===== config.mk =====
export PLATFORM = asap7
export DESIGN_NAME = apb_alu_sched_flat
export DESIGN_NICKNAME = d
export VERILOG_FILES = /design/src/rtl/apb_alu_pkg.sv /design/src/rtl/apb_alu_sched_if.sv /design/src/rtl/rr_arb2.sv /design/src/rtl/apb_alu_sched.sv /design/src/flat_wrapper.sv
export SDC_FILE = /design/constraint.sdc
export NUM_CORES = 1
export LEC_CHECK = 0
export BUFFER_PORTS_ARGS = -buffer_cell BUFx2_ASAP7_75t_R
export CAP_MARGIN = 10
export CORE_UTILIZATION = 25
export CORNER = TC
export DETAILED_ROUTE_END_ITERATION = 8
export REMOVE_ABC_BUFFERS = 1
export SLEW_MARGIN = 20
export SYNTH_ARGS = -nofsm -noshare
export SYNTH_HDL_FRONTEND = slang
export SYNTH_SLANG_ARGS = --single-unit

===== constraint.sdc =====
# times in ps, capacitances in fF
create_clock -name PCLK -period 580 [get_ports PCLK]
set_clock_uncertainty 5 [all_clocks]
set_input_delay 58 -clock PCLK [delete_from_list [all_inputs] [get_ports PCLK]]
set_output_delay 58 -clock PCLK [all_outputs]
set_load 2 [all_outputs]

===== src/rtl/apb_alu_pkg.sv =====
// Shared definitions for the APB ALU scheduler.
// Holds the scheduler FSM state type, the ALU opcode encodings, the ALU
// device register offsets and a helper that maps a transfer step to its
// register address.
package apb_alu_pkg;

    typedef enum logic [1:0] {
        ST_IDLE   = 2'd0,
        ST_SETUP  = 2'd1,
        ST_ACCESS = 2'd2,
        ST_RESP   = 2'd3
    } state_t;

    // Opcode encodings as seen on req_op and written to the CTRL register.
    localparam logic [1:0] OP_ILLEGAL = 2'd0;
    localparam logic [1:0] OP_AND     = 2'd1;
    localparam logic [1:0] OP_OR      = 2'd2;
    localparam logic [1:0] OP_XOR     = 2'd3;

    // ALU device register map.
    localparam logic [31:0] REG_OPA  = 32'h0000_0000;
    localparam logic [31:0] REG_OPB  = 32'h0000_0004;
    localparam logic [31:0] REG_RES  = 32'h0000_0008;
    localparam logic [31:0] REG_CTRL = 32'h0000_000C;

    // Step 0 writes A, step 1 writes B, step 2 writes the opcode, step 3
    // reads the result back.
    function automatic logic [31:0] step_addr(input logic [1:0] step);
        logic [31:0] addr;
        case (step)
            2'd0:    addr = REG_OPA;
            2'd1:    addr = REG_OPB;
            2'd2:    addr = REG_CTRL;
            default: addr = REG_RES;
        endcase
        return addr;
    endfunction

endpackage


===== src/rtl/apb_alu_sched_if.sv =====
// Bundle of the requester handshake, the response strobe and the APB bus
// toward the ALU device.
//   master : the scheduler side (drives req_ready, rsp_*, APB controls)
//   slave  : the environment side (requesters, response sink, APB device)
// Handshake: a requester raises req_valid[n] with its operands and holds
// them stable until req_ready[n] is seen high; the job transfers on the
// rising clock edge where both are high. rsp_valid is a one-cycle strobe
// with no backpressure.
interface apb_alu_sched_if;

    logic [1:0]  req_valid;
    logic [1:0]  req_ready;
    logic [63:0] req_a;
    logic [63:0] req_b;
    logic [3:0]  req_op;

    logic        rsp_valid;
    logic        rsp_id;
    logic [31:0] rsp_data;
    logic        rsp_err;

    logic        PSEL;
    logic        PENABLE;
    logic        PWRITE;
    logic [31:0] PADDR;
    logic [31:0] PWDATA;
    logic [31:0] PRDATA;
    logic        PREADY;

    modport master (
        input  req_valid, req_a, req_b, req_op, PRDATA, PREADY,
        output req_ready, rsp_valid, rsp_id, rsp_data, rsp_err,
        output PSEL, PENABLE, PWRITE, PADDR, PWDATA
    );

    modport slave (
        output req_valid, req_a, req_b, req_op, PRDATA, PREADY,
        input  req_ready, rsp_valid, rsp_id, rsp_data, rsp_err,
        input  PSEL, PENABLE, PWRITE, PADDR, PWDATA
    );

endinterface


===== src/rtl/rr_arb2.sv =====
// Two-way round-robin arbiter.
// Ports:
//   i_clk, i_rst    : clock, asynchronous active-high reset
//   i_valid[1:0]    : request lines
//   i_enable        : grants may be issued this cycle
//   o_grant[1:0]    : one-hot grant (zero when disabled or no request)
//   o_grant_id      : index of the requester that would be granted
// A lone requester always wins; with both requesting, the one not granted
// last wins. The last-grant register resets to 1 so requester 0 wins the
// first contested round.
module rr_arb2 (
    input  logic       i_clk,
    input  logic       i_rst,
    input  logic [1:0] i_valid,
    input  logic       i_enable,
    output logic [1:0] o_grant,
    output logic       o_grant_id
);

    logic r_last;
    logic w_pick;

    always_comb begin
        w_pick = (i_valid == 2'b11) ? ~r_last : i_valid[1];
        o_grant_id = w_pick;
        o_grant = 2'b00;
        if (i_enable && (i_valid != 2'b00)) begin
            o_grant = w_pick ? 2'b10 : 2'b01;
        end
    end

    always_ff @(posedge i_clk or posedge i_rst) begin
        if (i_rst) begin
            r_last <= 1'b1;
        end else if (o_grant != 2'b00) begin
            r_last <= w_pick;
        end
    end

endmodule


===== src/rtl/apb_alu_sched.sv =====
// Scheduler that serves two requesters by running each job on an APB ALU
// device: write A, write B, write the opcode, read the result.
// Ports:
//   PCLK, PRESET : clock, asynchronous active-high reset
//   bus          : requester handshake, response strobe and APB master
//   o_dbg_state  : current FSM state
// Parameter TIMEOUT bounds the ACCESS cycles waited for PREADY; on expiry
// the job ends with rsp_err=1 and the remaining steps are skipped.
module apb_alu_sched
    import apb_alu_pkg::*;
#(
    parameter int TIMEOUT = 16
) (
    input  logic               PCLK,
    input  logic               PRESET,
    apb_alu_sched_if.master    bus,
    output state_t             o_dbg_state
);

    localparam int WAIT_W = $clog2(TIMEOUT + 1);
    localparam logic [WAIT_W-1:0] WAIT_LAST = WAIT_W'(TIMEOUT - 1);

    state_t            r_state;
    logic [1:0]        r_step;
    logic [WAIT_W-1:0] r_wait;
    logic [31:0]       r_b;
    logic [1:0]        r_op;
    logic              r_id;

    logic              r_psel;
    logic              r_penable;
    logic              r_pwrite;
    logic [31:0]       r_paddr;
    logic [31:0]       r_pwdata;

    logic              r_rsp_valid;
    logic              r_rsp_id;
    logic [31:0]       r_rsp_data;
    logic              r_rsp_err;

    logic              w_arb_en;
    logic [1:0]        w_grant;
    logic              w_gid;
    logic              w_accept;
    logic [31:0]       w_a;
    logic [31:0]       w_b;
    logic [1:0]        w_op;
    logic [1:0]        w_step_nx;
    logic [31:0]       w_wdata_nx;

    // Grants only in IDLE and never while reset is held, so req_ready has
    // no path from the APB side.
    assign w_arb_en = (r_state == ST_IDLE) && !PRESET;

    rr_arb2 u_arb (
        .i_clk      (PCLK),
        .i_rst      (PRESET),
        .i_valid    (bus.req_valid),
        .i_enable   (w_arb_en),
        .o_grant    (w_grant),
        .o_grant_id (w_gid)
    );

    assign w_accept      = (w_grant != 2'b00);
    assign bus.req_ready = w_grant;

    always_comb begin
        w_a  = w_gid ? bus.req_a[63:32] : bus.req_a[31:0];
        w_b  = w_gid ? bus.req_b[63:32] : bus.req_b[31:0];
        w_op = w_gid ? bus.req_op[3:2]  : bus.req_op[1:0];
    end

    // Write data for the step that follows the current one. Step 0 is only
    // entered from IDLE, where A is loaded straight into PWDATA, so A never
    // needs its own holding register.
    always_comb begin
        w_step_nx = r_step + 2'd1;
        case (w_step_nx)
            2'd1:    w_wdata_nx = r_b;
            2'd2:    w_wdata_nx = {30'd0, r_op};
            default: w_wdata_nx = 32'd0;
        endcase
    end

    always_ff @(posedge PCLK or posedge PRESET) begin
        if (PRESET) begin
            r_state     <= ST_IDLE;
            r_step      <= 2'd0;
            r_wait      <= '0;
            r_b         <= 32'd0;
            r_op        <= 2'd0;
            r_id        <= 1'b0;
            r_psel      <= 1'b0;
            r_penable   <= 1'b0;
            r_pwrite    <= 1'b0;
            r_paddr     <= 32'd0;
            r_pwdata    <= 32'd0;
            r_rsp_valid <= 1'b0;
            r_rsp_id    <= 1'b0;
            r_rsp_data  <= 32'd0;
            r_rsp_err   <= 1'b0;
        end else begin
            r_rsp_valid <= 1'b0;
            case (r_state)
                ST_IDLE: begin
                    r_step <= 2'd0;
                    r_wait <= '0;
                    if (w_accept) begin
                        r_b  <= w_b;
                        r_op <= w_op;
                        r_id <= w_gid;
                        if (w_op == OP_ILLEGAL) begin
                            // Illegal opcode: answer at once, bus untouched.
                            r_state     <= ST_RESP;
                            r_rsp_valid <= 1'b1;
                            r_rsp_id    <= w_gid;
                            r_rsp_data  <= 32'd0;
                            r_rsp_err   <= 1'b1;
                        end else begin
                            r_state   <= ST_SETUP;
                            r_psel    <= 1'b1;
                            r_penable <= 1'b0;
                            r_pwrite  <= 1'b1;
                            r_paddr   <= step_addr(2'd0);
                            r_pwdata  <= w_a;
                        end
                    end
                end

                ST_SETUP: begin
                    r_state   <= ST_ACCESS;
                    r_penable <= 1'b1;
                    r_wait    <= '0;
                end

                ST_ACCESS: begin
                    if (bus.PREADY) begin
                        if (r_step == 2'd3) begin
                            r_state     <= ST_RESP;
                            r_psel      <= 1'b0;
                            r_penable   <= 1'b0;
                            r_pwrite    <= 1'b0;
                            r_paddr     <= 32'd0;
                            r_pwdata    <= 32'd0;
                            r_rsp_valid <= 1'b1;
                            r_rsp_id    <= r_id;
                            r_rsp_data  <= bus.PRDATA;
                            r_rsp_err   <= 1'b0;
                        end else begin
                            r_state   <= ST_SETUP;
                            r_step    <= w_step_nx;
                            r_penable <= 1'b0;
                            r_pwrite  <= (w_step_nx != 2'd3);
                            r_paddr   <= step_addr(w_step_nx);
                            r_pwdata  <= w_wdata_nx;
                        end
                    end else if (r_wait == WAIT_LAST) begin
                        // This is the TIMEOUT-th cycle without PREADY: abort.
                        r_state     <= ST_RESP;
                        r_psel      <= 1'b0;
                        r_penable   <= 1'b0;
                        r_pwrite    <= 1'b0;
                        r_paddr     <= 32'd0;
                        r_pwdata    <= 32'd0;
                        r_rsp_valid <= 1'b1;
                        r_rsp_id    <= r_id;
                        r_rsp_data  <= 32'd0;
                        r_rsp_err   <= 1'b1;
                    end else begin
                        r_wait <= r_wait + WAIT_W'(1);
                    end
                end

                ST_RESP: begin
                    r_state    <= ST_IDLE;
                    r_step     <= 2'd0;
                    r_rsp_id   <= 1'b0;
                    r_rsp_data <= 32'd0;
                    r_rsp_err  <= 1'b0;
                end

                default: begin
                    r_state <= ST_IDLE;
                end
            endcase
        end
    end

    assign bus.PSEL      = r_psel;
    assign bus.PENABLE   = r_penable;
    assign bus.PWRITE    = r_pwrite;
    assign bus.PADDR     = r_paddr;
    assign bus.PWDATA    = r_pwdata;
    assign bus.rsp_valid = r_rsp_valid;
    assign bus.rsp_id    = r_rsp_id;
    assign bus.rsp_data  = r_rsp_data;
    assign bus.rsp_err   = r_rsp_err;
    assign o_dbg_state   = r_state;

endmodule


===== src/flat_wrapper.sv =====
// flat-port wrapper written by rule: the top's interface ports become plain ports
module apb_alu_sched_flat import apb_alu_pkg::*;
#(
    parameter int TIMEOUT = 16
)
  (PCLK, PRESET, o_dbg_state, bus_req_valid, bus_req_a, bus_req_b, bus_req_op, bus_PRDATA, bus_PREADY, bus_req_ready, bus_rsp_valid, bus_rsp_id, bus_rsp_data, bus_rsp_err, bus_PSEL, bus_PENABLE, bus_PWRITE, bus_PADDR, bus_PWDATA);
  apb_alu_sched_if bus_i ();
  input  logic PCLK;
  input  logic PRESET;
  output state_t o_dbg_state;
  input wire logic [$bits(bus_i.req_valid)-1:0] bus_req_valid;
  input wire logic [$bits(bus_i.req_a)-1:0] bus_req_a;
  input wire logic [$bits(bus_i.req_b)-1:0] bus_req_b;
  input wire logic [$bits(bus_i.req_op)-1:0] bus_req_op;
  input wire logic [$bits(bus_i.PRDATA)-1:0] bus_PRDATA;
  input wire logic [$bits(bus_i.PREADY)-1:0] bus_PREADY;
  output wire logic [$bits(bus_i.req_ready)-1:0] bus_req_ready;
  output wire logic [$bits(bus_i.rsp_valid)-1:0] bus_rsp_valid;
  output wire logic [$bits(bus_i.rsp_id)-1:0] bus_rsp_id;
  output wire logic [$bits(bus_i.rsp_data)-1:0] bus_rsp_data;
  output wire logic [$bits(bus_i.rsp_err)-1:0] bus_rsp_err;
  output wire logic [$bits(bus_i.PSEL)-1:0] bus_PSEL;
  output wire logic [$bits(bus_i.PENABLE)-1:0] bus_PENABLE;
  output wire logic [$bits(bus_i.PWRITE)-1:0] bus_PWRITE;
  output wire logic [$bits(bus_i.PADDR)-1:0] bus_PADDR;
  output wire logic [$bits(bus_i.PWDATA)-1:0] bus_PWDATA;
  assign bus_i.req_valid = bus_req_valid;
  assign bus_i.req_a = bus_req_a;
  assign bus_i.req_b = bus_req_b;
  assign bus_i.req_op = bus_req_op;
  assign bus_i.PRDATA = bus_PRDATA;
  assign bus_i.PREADY = bus_PREADY;
  assign bus_req_ready = bus_i.req_ready;
  assign bus_rsp_valid = bus_i.rsp_valid;
  assign bus_rsp_id = bus_i.rsp_id;
  assign bus_rsp_data = bus_i.rsp_data;
  assign bus_rsp_err = bus_i.rsp_err;
  assign bus_PSEL = bus_i.PSEL;
  assign bus_PENABLE = bus_i.PENABLE;
  assign bus_PWRITE = bus_i.PWRITE;
  assign bus_PADDR = bus_i.PADDR;
  assign bus_PWDATA = bus_i.PWDATA;
  apb_alu_sched #(.TIMEOUT(TIMEOUT)) u_core (.PCLK(PCLK), .PRESET(PRESET), .bus(bus_i), .o_dbg_state(o_dbg_state));
endmodule

==> impl_metrics.yaml <==
status:
  result_of_the_run: "complete, no violations"
worst_hold_path:
  hold_start: "bus_req_b[46]"
  hold_class: "input port to register"
critical_path:
  setup.worst_path.start_class: "register"
  cp_max_fo: 41
  criticalPathCategory: "register to output port"
  worst_setup_path_end_kind: "output port"
  timing.rr.start: "u_core.o_dbg_state[1]"
  crit_start: "u_core.o_dbg_state[1]"
  cp_data_required_time_ps: 517
  crit_arrival_ps: 441
finish:
  ratio_of_cells_with_drive_above_1_in_the_final_layout: 0.437
  postLayoutCellArea_sq_um: 127
  insertedDiodeCount: 0
  syn2layout_area_growth_pct: 39.5
  design.final.nets: 1261
power_and_ir_drop:
  vdd.ir_drop.worst_mv: 2.06
  cellInternalPower_mw: 0.776
  powerDensity_nw_per_um2: 9690
  power_switching_share: 0.370
  leakage_nw: 89.6
  clock_power_share: 0.213
  sequential_power_share: 0.342
  share_comb_of_total_power: 0.445
  p_sw_mw: 0.456
synth:
  average_cell_area_after_synthesis_sq_um: 0.141
  postSynth.asyncResetShare: 1.00
  synth.yosys.warnings: 1
  ys_top_cells_by_area: "DFFASRHQNx1_ASAP7_75t_R (49%), AO21x1_ASAP7_75t_R (7.0%), NAND2x1_ASAP7_75t_R (6.8%), AO222x2_ASAP7_75t_R (6.1%), INVx1_ASAP7_75t_R (5.6%)"
  synthFlopType: "DFFASRHQNx1_ASAP7_75t_R"
  yosys.area.top_type: "DFFASRHQNx1_ASAP7_75t_R"
  synth_cell_types: 34
  mappedNetlistArea_sq_um: 91.1
  postSynthRegisterBits: 117
  synth_top_cell_area_share: 0.487
  proportion_of_synthesized_chip_area_in_sequential_cells: 0.487
  synthCells: 648
timing:
  setup_viol: 0
  timing.fmax_ghz: 1.99
  timing.final.max_slew_violations: 0
  timing_hold_violations_final: 0
  max_slew.worst_pin.slew_ps: 239
  finalCritPeriodShare: 0.868
  max-slew-margin-rel: 0.252
  postLayoutSetupSlackWorst_ps: 76.3
  min_period_ps: 504
  setup_tns_ps: 0
  rsz0062_at_grt: "false"
cts:
  cts-htree-levels: 4
  clk_pin_slew_ps: 16
  cts-buffers-inserted: 17
  worst_skew_late_latency_ps: 86
  postCtsResizedCells: 0
  clock-root-buffer: "BUFx4_ASAP7_75t_R"
  cts_max_path_buffers: 2
  cts_sinks: 117
  cts_tree: "done"
floorplan:
  die_area_sq_um: 445
  std_cell_rows: 70
  pin_count: 275
  floorplan.core_area_sq_um: 360
  die_x_um: 21.1
  die_y_um: 21.1
  start_util: 0.253
global_routing:
  overflow: 0
  grt_start_max_net_pins: 74
  global_route.usage.total: 0.0710
  via_count_of_the_first_global_routing_pass: 7457
  grt_first_pass_wirelength_mm: 3.99
drt:
  drtPass1Iterations: 4
  drt-initial-drc-count: 202
  m4RoutedLength_um: 269
  drt_drc_violations_left: 0
  detailroute.via_count: 7906
  wl_m3_mm: 1.17
  finalWirelength_mm: 2.62
  detail_route.wl_per_cell_um: 2.10
  drt-vias-per-instance: 6.35
  wl_m2_um: 974
  antenna_viol_nets_final: 0
placed_design:
  dpl_cell_area_sq_um: 114
  dp.final_hpwl_mm: 1.86
  dp_worst_setup_slack_ps: 132
  port_buffers: 244
  globalplace.congestion: 0.553
run:
  max-cap-violations: 0
-- layout make-up --
class	count	area, sq um
clock inverter	13	1.20
clock buffer	19	3.78
tie	147	6.43
fill	1777	233
timing repair buffer	354	26.6
sequential	117	44.4
multi-input combinational	338	35.5
tap	140	4.08
inverter	117	5.19
-- power by group through the flow --
stage          Sequential, mW  Combinational [mW]  Clock [mW]
2_1_floorplan           0.419               0.359           0
3_3_place_gp            0.427               0.500           0
3_5_place_dp            0.428               0.502           0
4_1_cts                 0.423               0.548       0.266
5_1_grt                 0.428               0.579       0.274
6_report                0.422               0.548       0.262
-- state kept, by name (all words and copies together), names as in the netlist --
name                  flops
u_core.bus.PWDATA        32
u_core.r_op               2
u_core.r_b               32
u_core.u_arb.r_last       1
u_core.r_wait             5
u_core.bus.rsp_data      32
u_core.bus.PWRITE         1
u_core.bus.rsp_valid      1
u_core.bus.PADDR          2
u_core.bus.rsp_err        1
u_core.r_id               1
u_core.r_step             2
u_core.o_dbg_state        2
u_core.bus.rsp_id         1
u_core.bus.PSEL           1
u_core.bus.PENABLE        1
-- stage by stage --
step                      hold WS (ps)  instances  total power, mW   util
final                             11.8       1245             1.23  0.353
after global routing              5.15       1245             1.28  0.353
after CTS                         1.26       1240             1.24  0.350
after detailed placement          53.2       1112            0.930  0.317
after global placement            53.0       1112            0.927  0.317
after floorplan                   51.0        719            0.778      -
-- routing by layer --
metal,vias up,share of wire,track usage
M7,-,0,0
M6,0,0,0
M5,2,0.078,0.0397
M4,181,0.10,0.0301
M3,562,0.45,0.128
M2,4265,0.37,0.154
M1,2896,-,-
-- synth_stat cells (9+ instances only) --
library cell,number
AND2x2_ASAP7_75t_R,11
BUFx2_ASAP7_75t_R,60
AO21x1_ASAP7_75t_R,73
DFFASRHQNx1_ASAP7_75t_R,117
OR3x1_ASAP7_75t_R,9
NAND2x1_ASAP7_75t_R,71
AND3x1_ASAP7_75t_R,37
OA21x2_ASAP7_75t_R,12
OA211x2_ASAP7_75t_R,32
AO222x2_ASAP7_75t_R,32
INVx1_ASAP7_75t_R,116
AOI21x1_ASAP7_75t_R,31
-- worst max-delay path: stages, from the launching register on --
cell                     delay (ps)
DFFASRHQNx1_ASAP7_75t_R         106
NAND2x1_ASAP7_75t_R              41
OR3x1_ASAP7_75t_R                26
BUFx3_ASAP7_75t_R                56
NOR2x1_ASAP7_75t_R               70
BUFx2_ASAP7_75t_R                43
-- kinds of logic (layout without fill, tap and decap cells) --
family,Yosys count,after routing,synth area share
flops,117,117,0.487
buf+inv,191,503,0.123
compound gates,192,192,0.242
xor+xnor,3,3,0.00528
other cells,2,147,0.000960
simple gates,143,143,0.142
-- cell usage in the layout (no fill, tap or decap), types with 12 or more instances in the layout --
| master | count |
|---|---|
| BUFx2_ASAP7_75t_R | 341 |
| DFFASRHQNx1_ASAP7_75t_R | 117 |
| TIEHIx1_ASAP7_75t_R | 117 |
| INVx1_ASAP7_75t_R | 115 |
| AO21x1_ASAP7_75t_R | 73 |
| NAND2x1_ASAP7_75t_R | 71 |
| AND3x1_ASAP7_75t_R | 37 |
| OA211x2_ASAP7_75t_R | 32 |
| AO222x2_ASAP7_75t_R | 32 |
| AOI21x1_ASAP7_75t_R | 31 |
| TIELOx1_ASAP7_75t_R | 30 |
| BUFx10_ASAP7_75t_R | 18 |
| OA21x2_ASAP7_75t_R | 12 |
-- worst paths after layout --
check | end | slack, ps | depth (start not counted)
hold / removal | u_core.r_b[14] | 12 | 3
max in group asynchronous | u_core.u_arb.r_last | 403 | 5
setup / recovery | bus_req_ready[0] | 76 | 5
setup reg to reg | u_core.r_b[18] | 118 | 7
min in group asynchronous | u_core.r_wait[0] | 16 | 3
hold reg to reg | u_core.bus.PWDATA[24] | 53 | 1
-- repair_timing --
action,in CTS,in global routing
endpoints found under the hold margin,64,5
endpoints found under the setup margin,0,0
hold buffers,96,1
setup buffers,0,0
No activity file was read; power rests on OpenSTA's default activity.
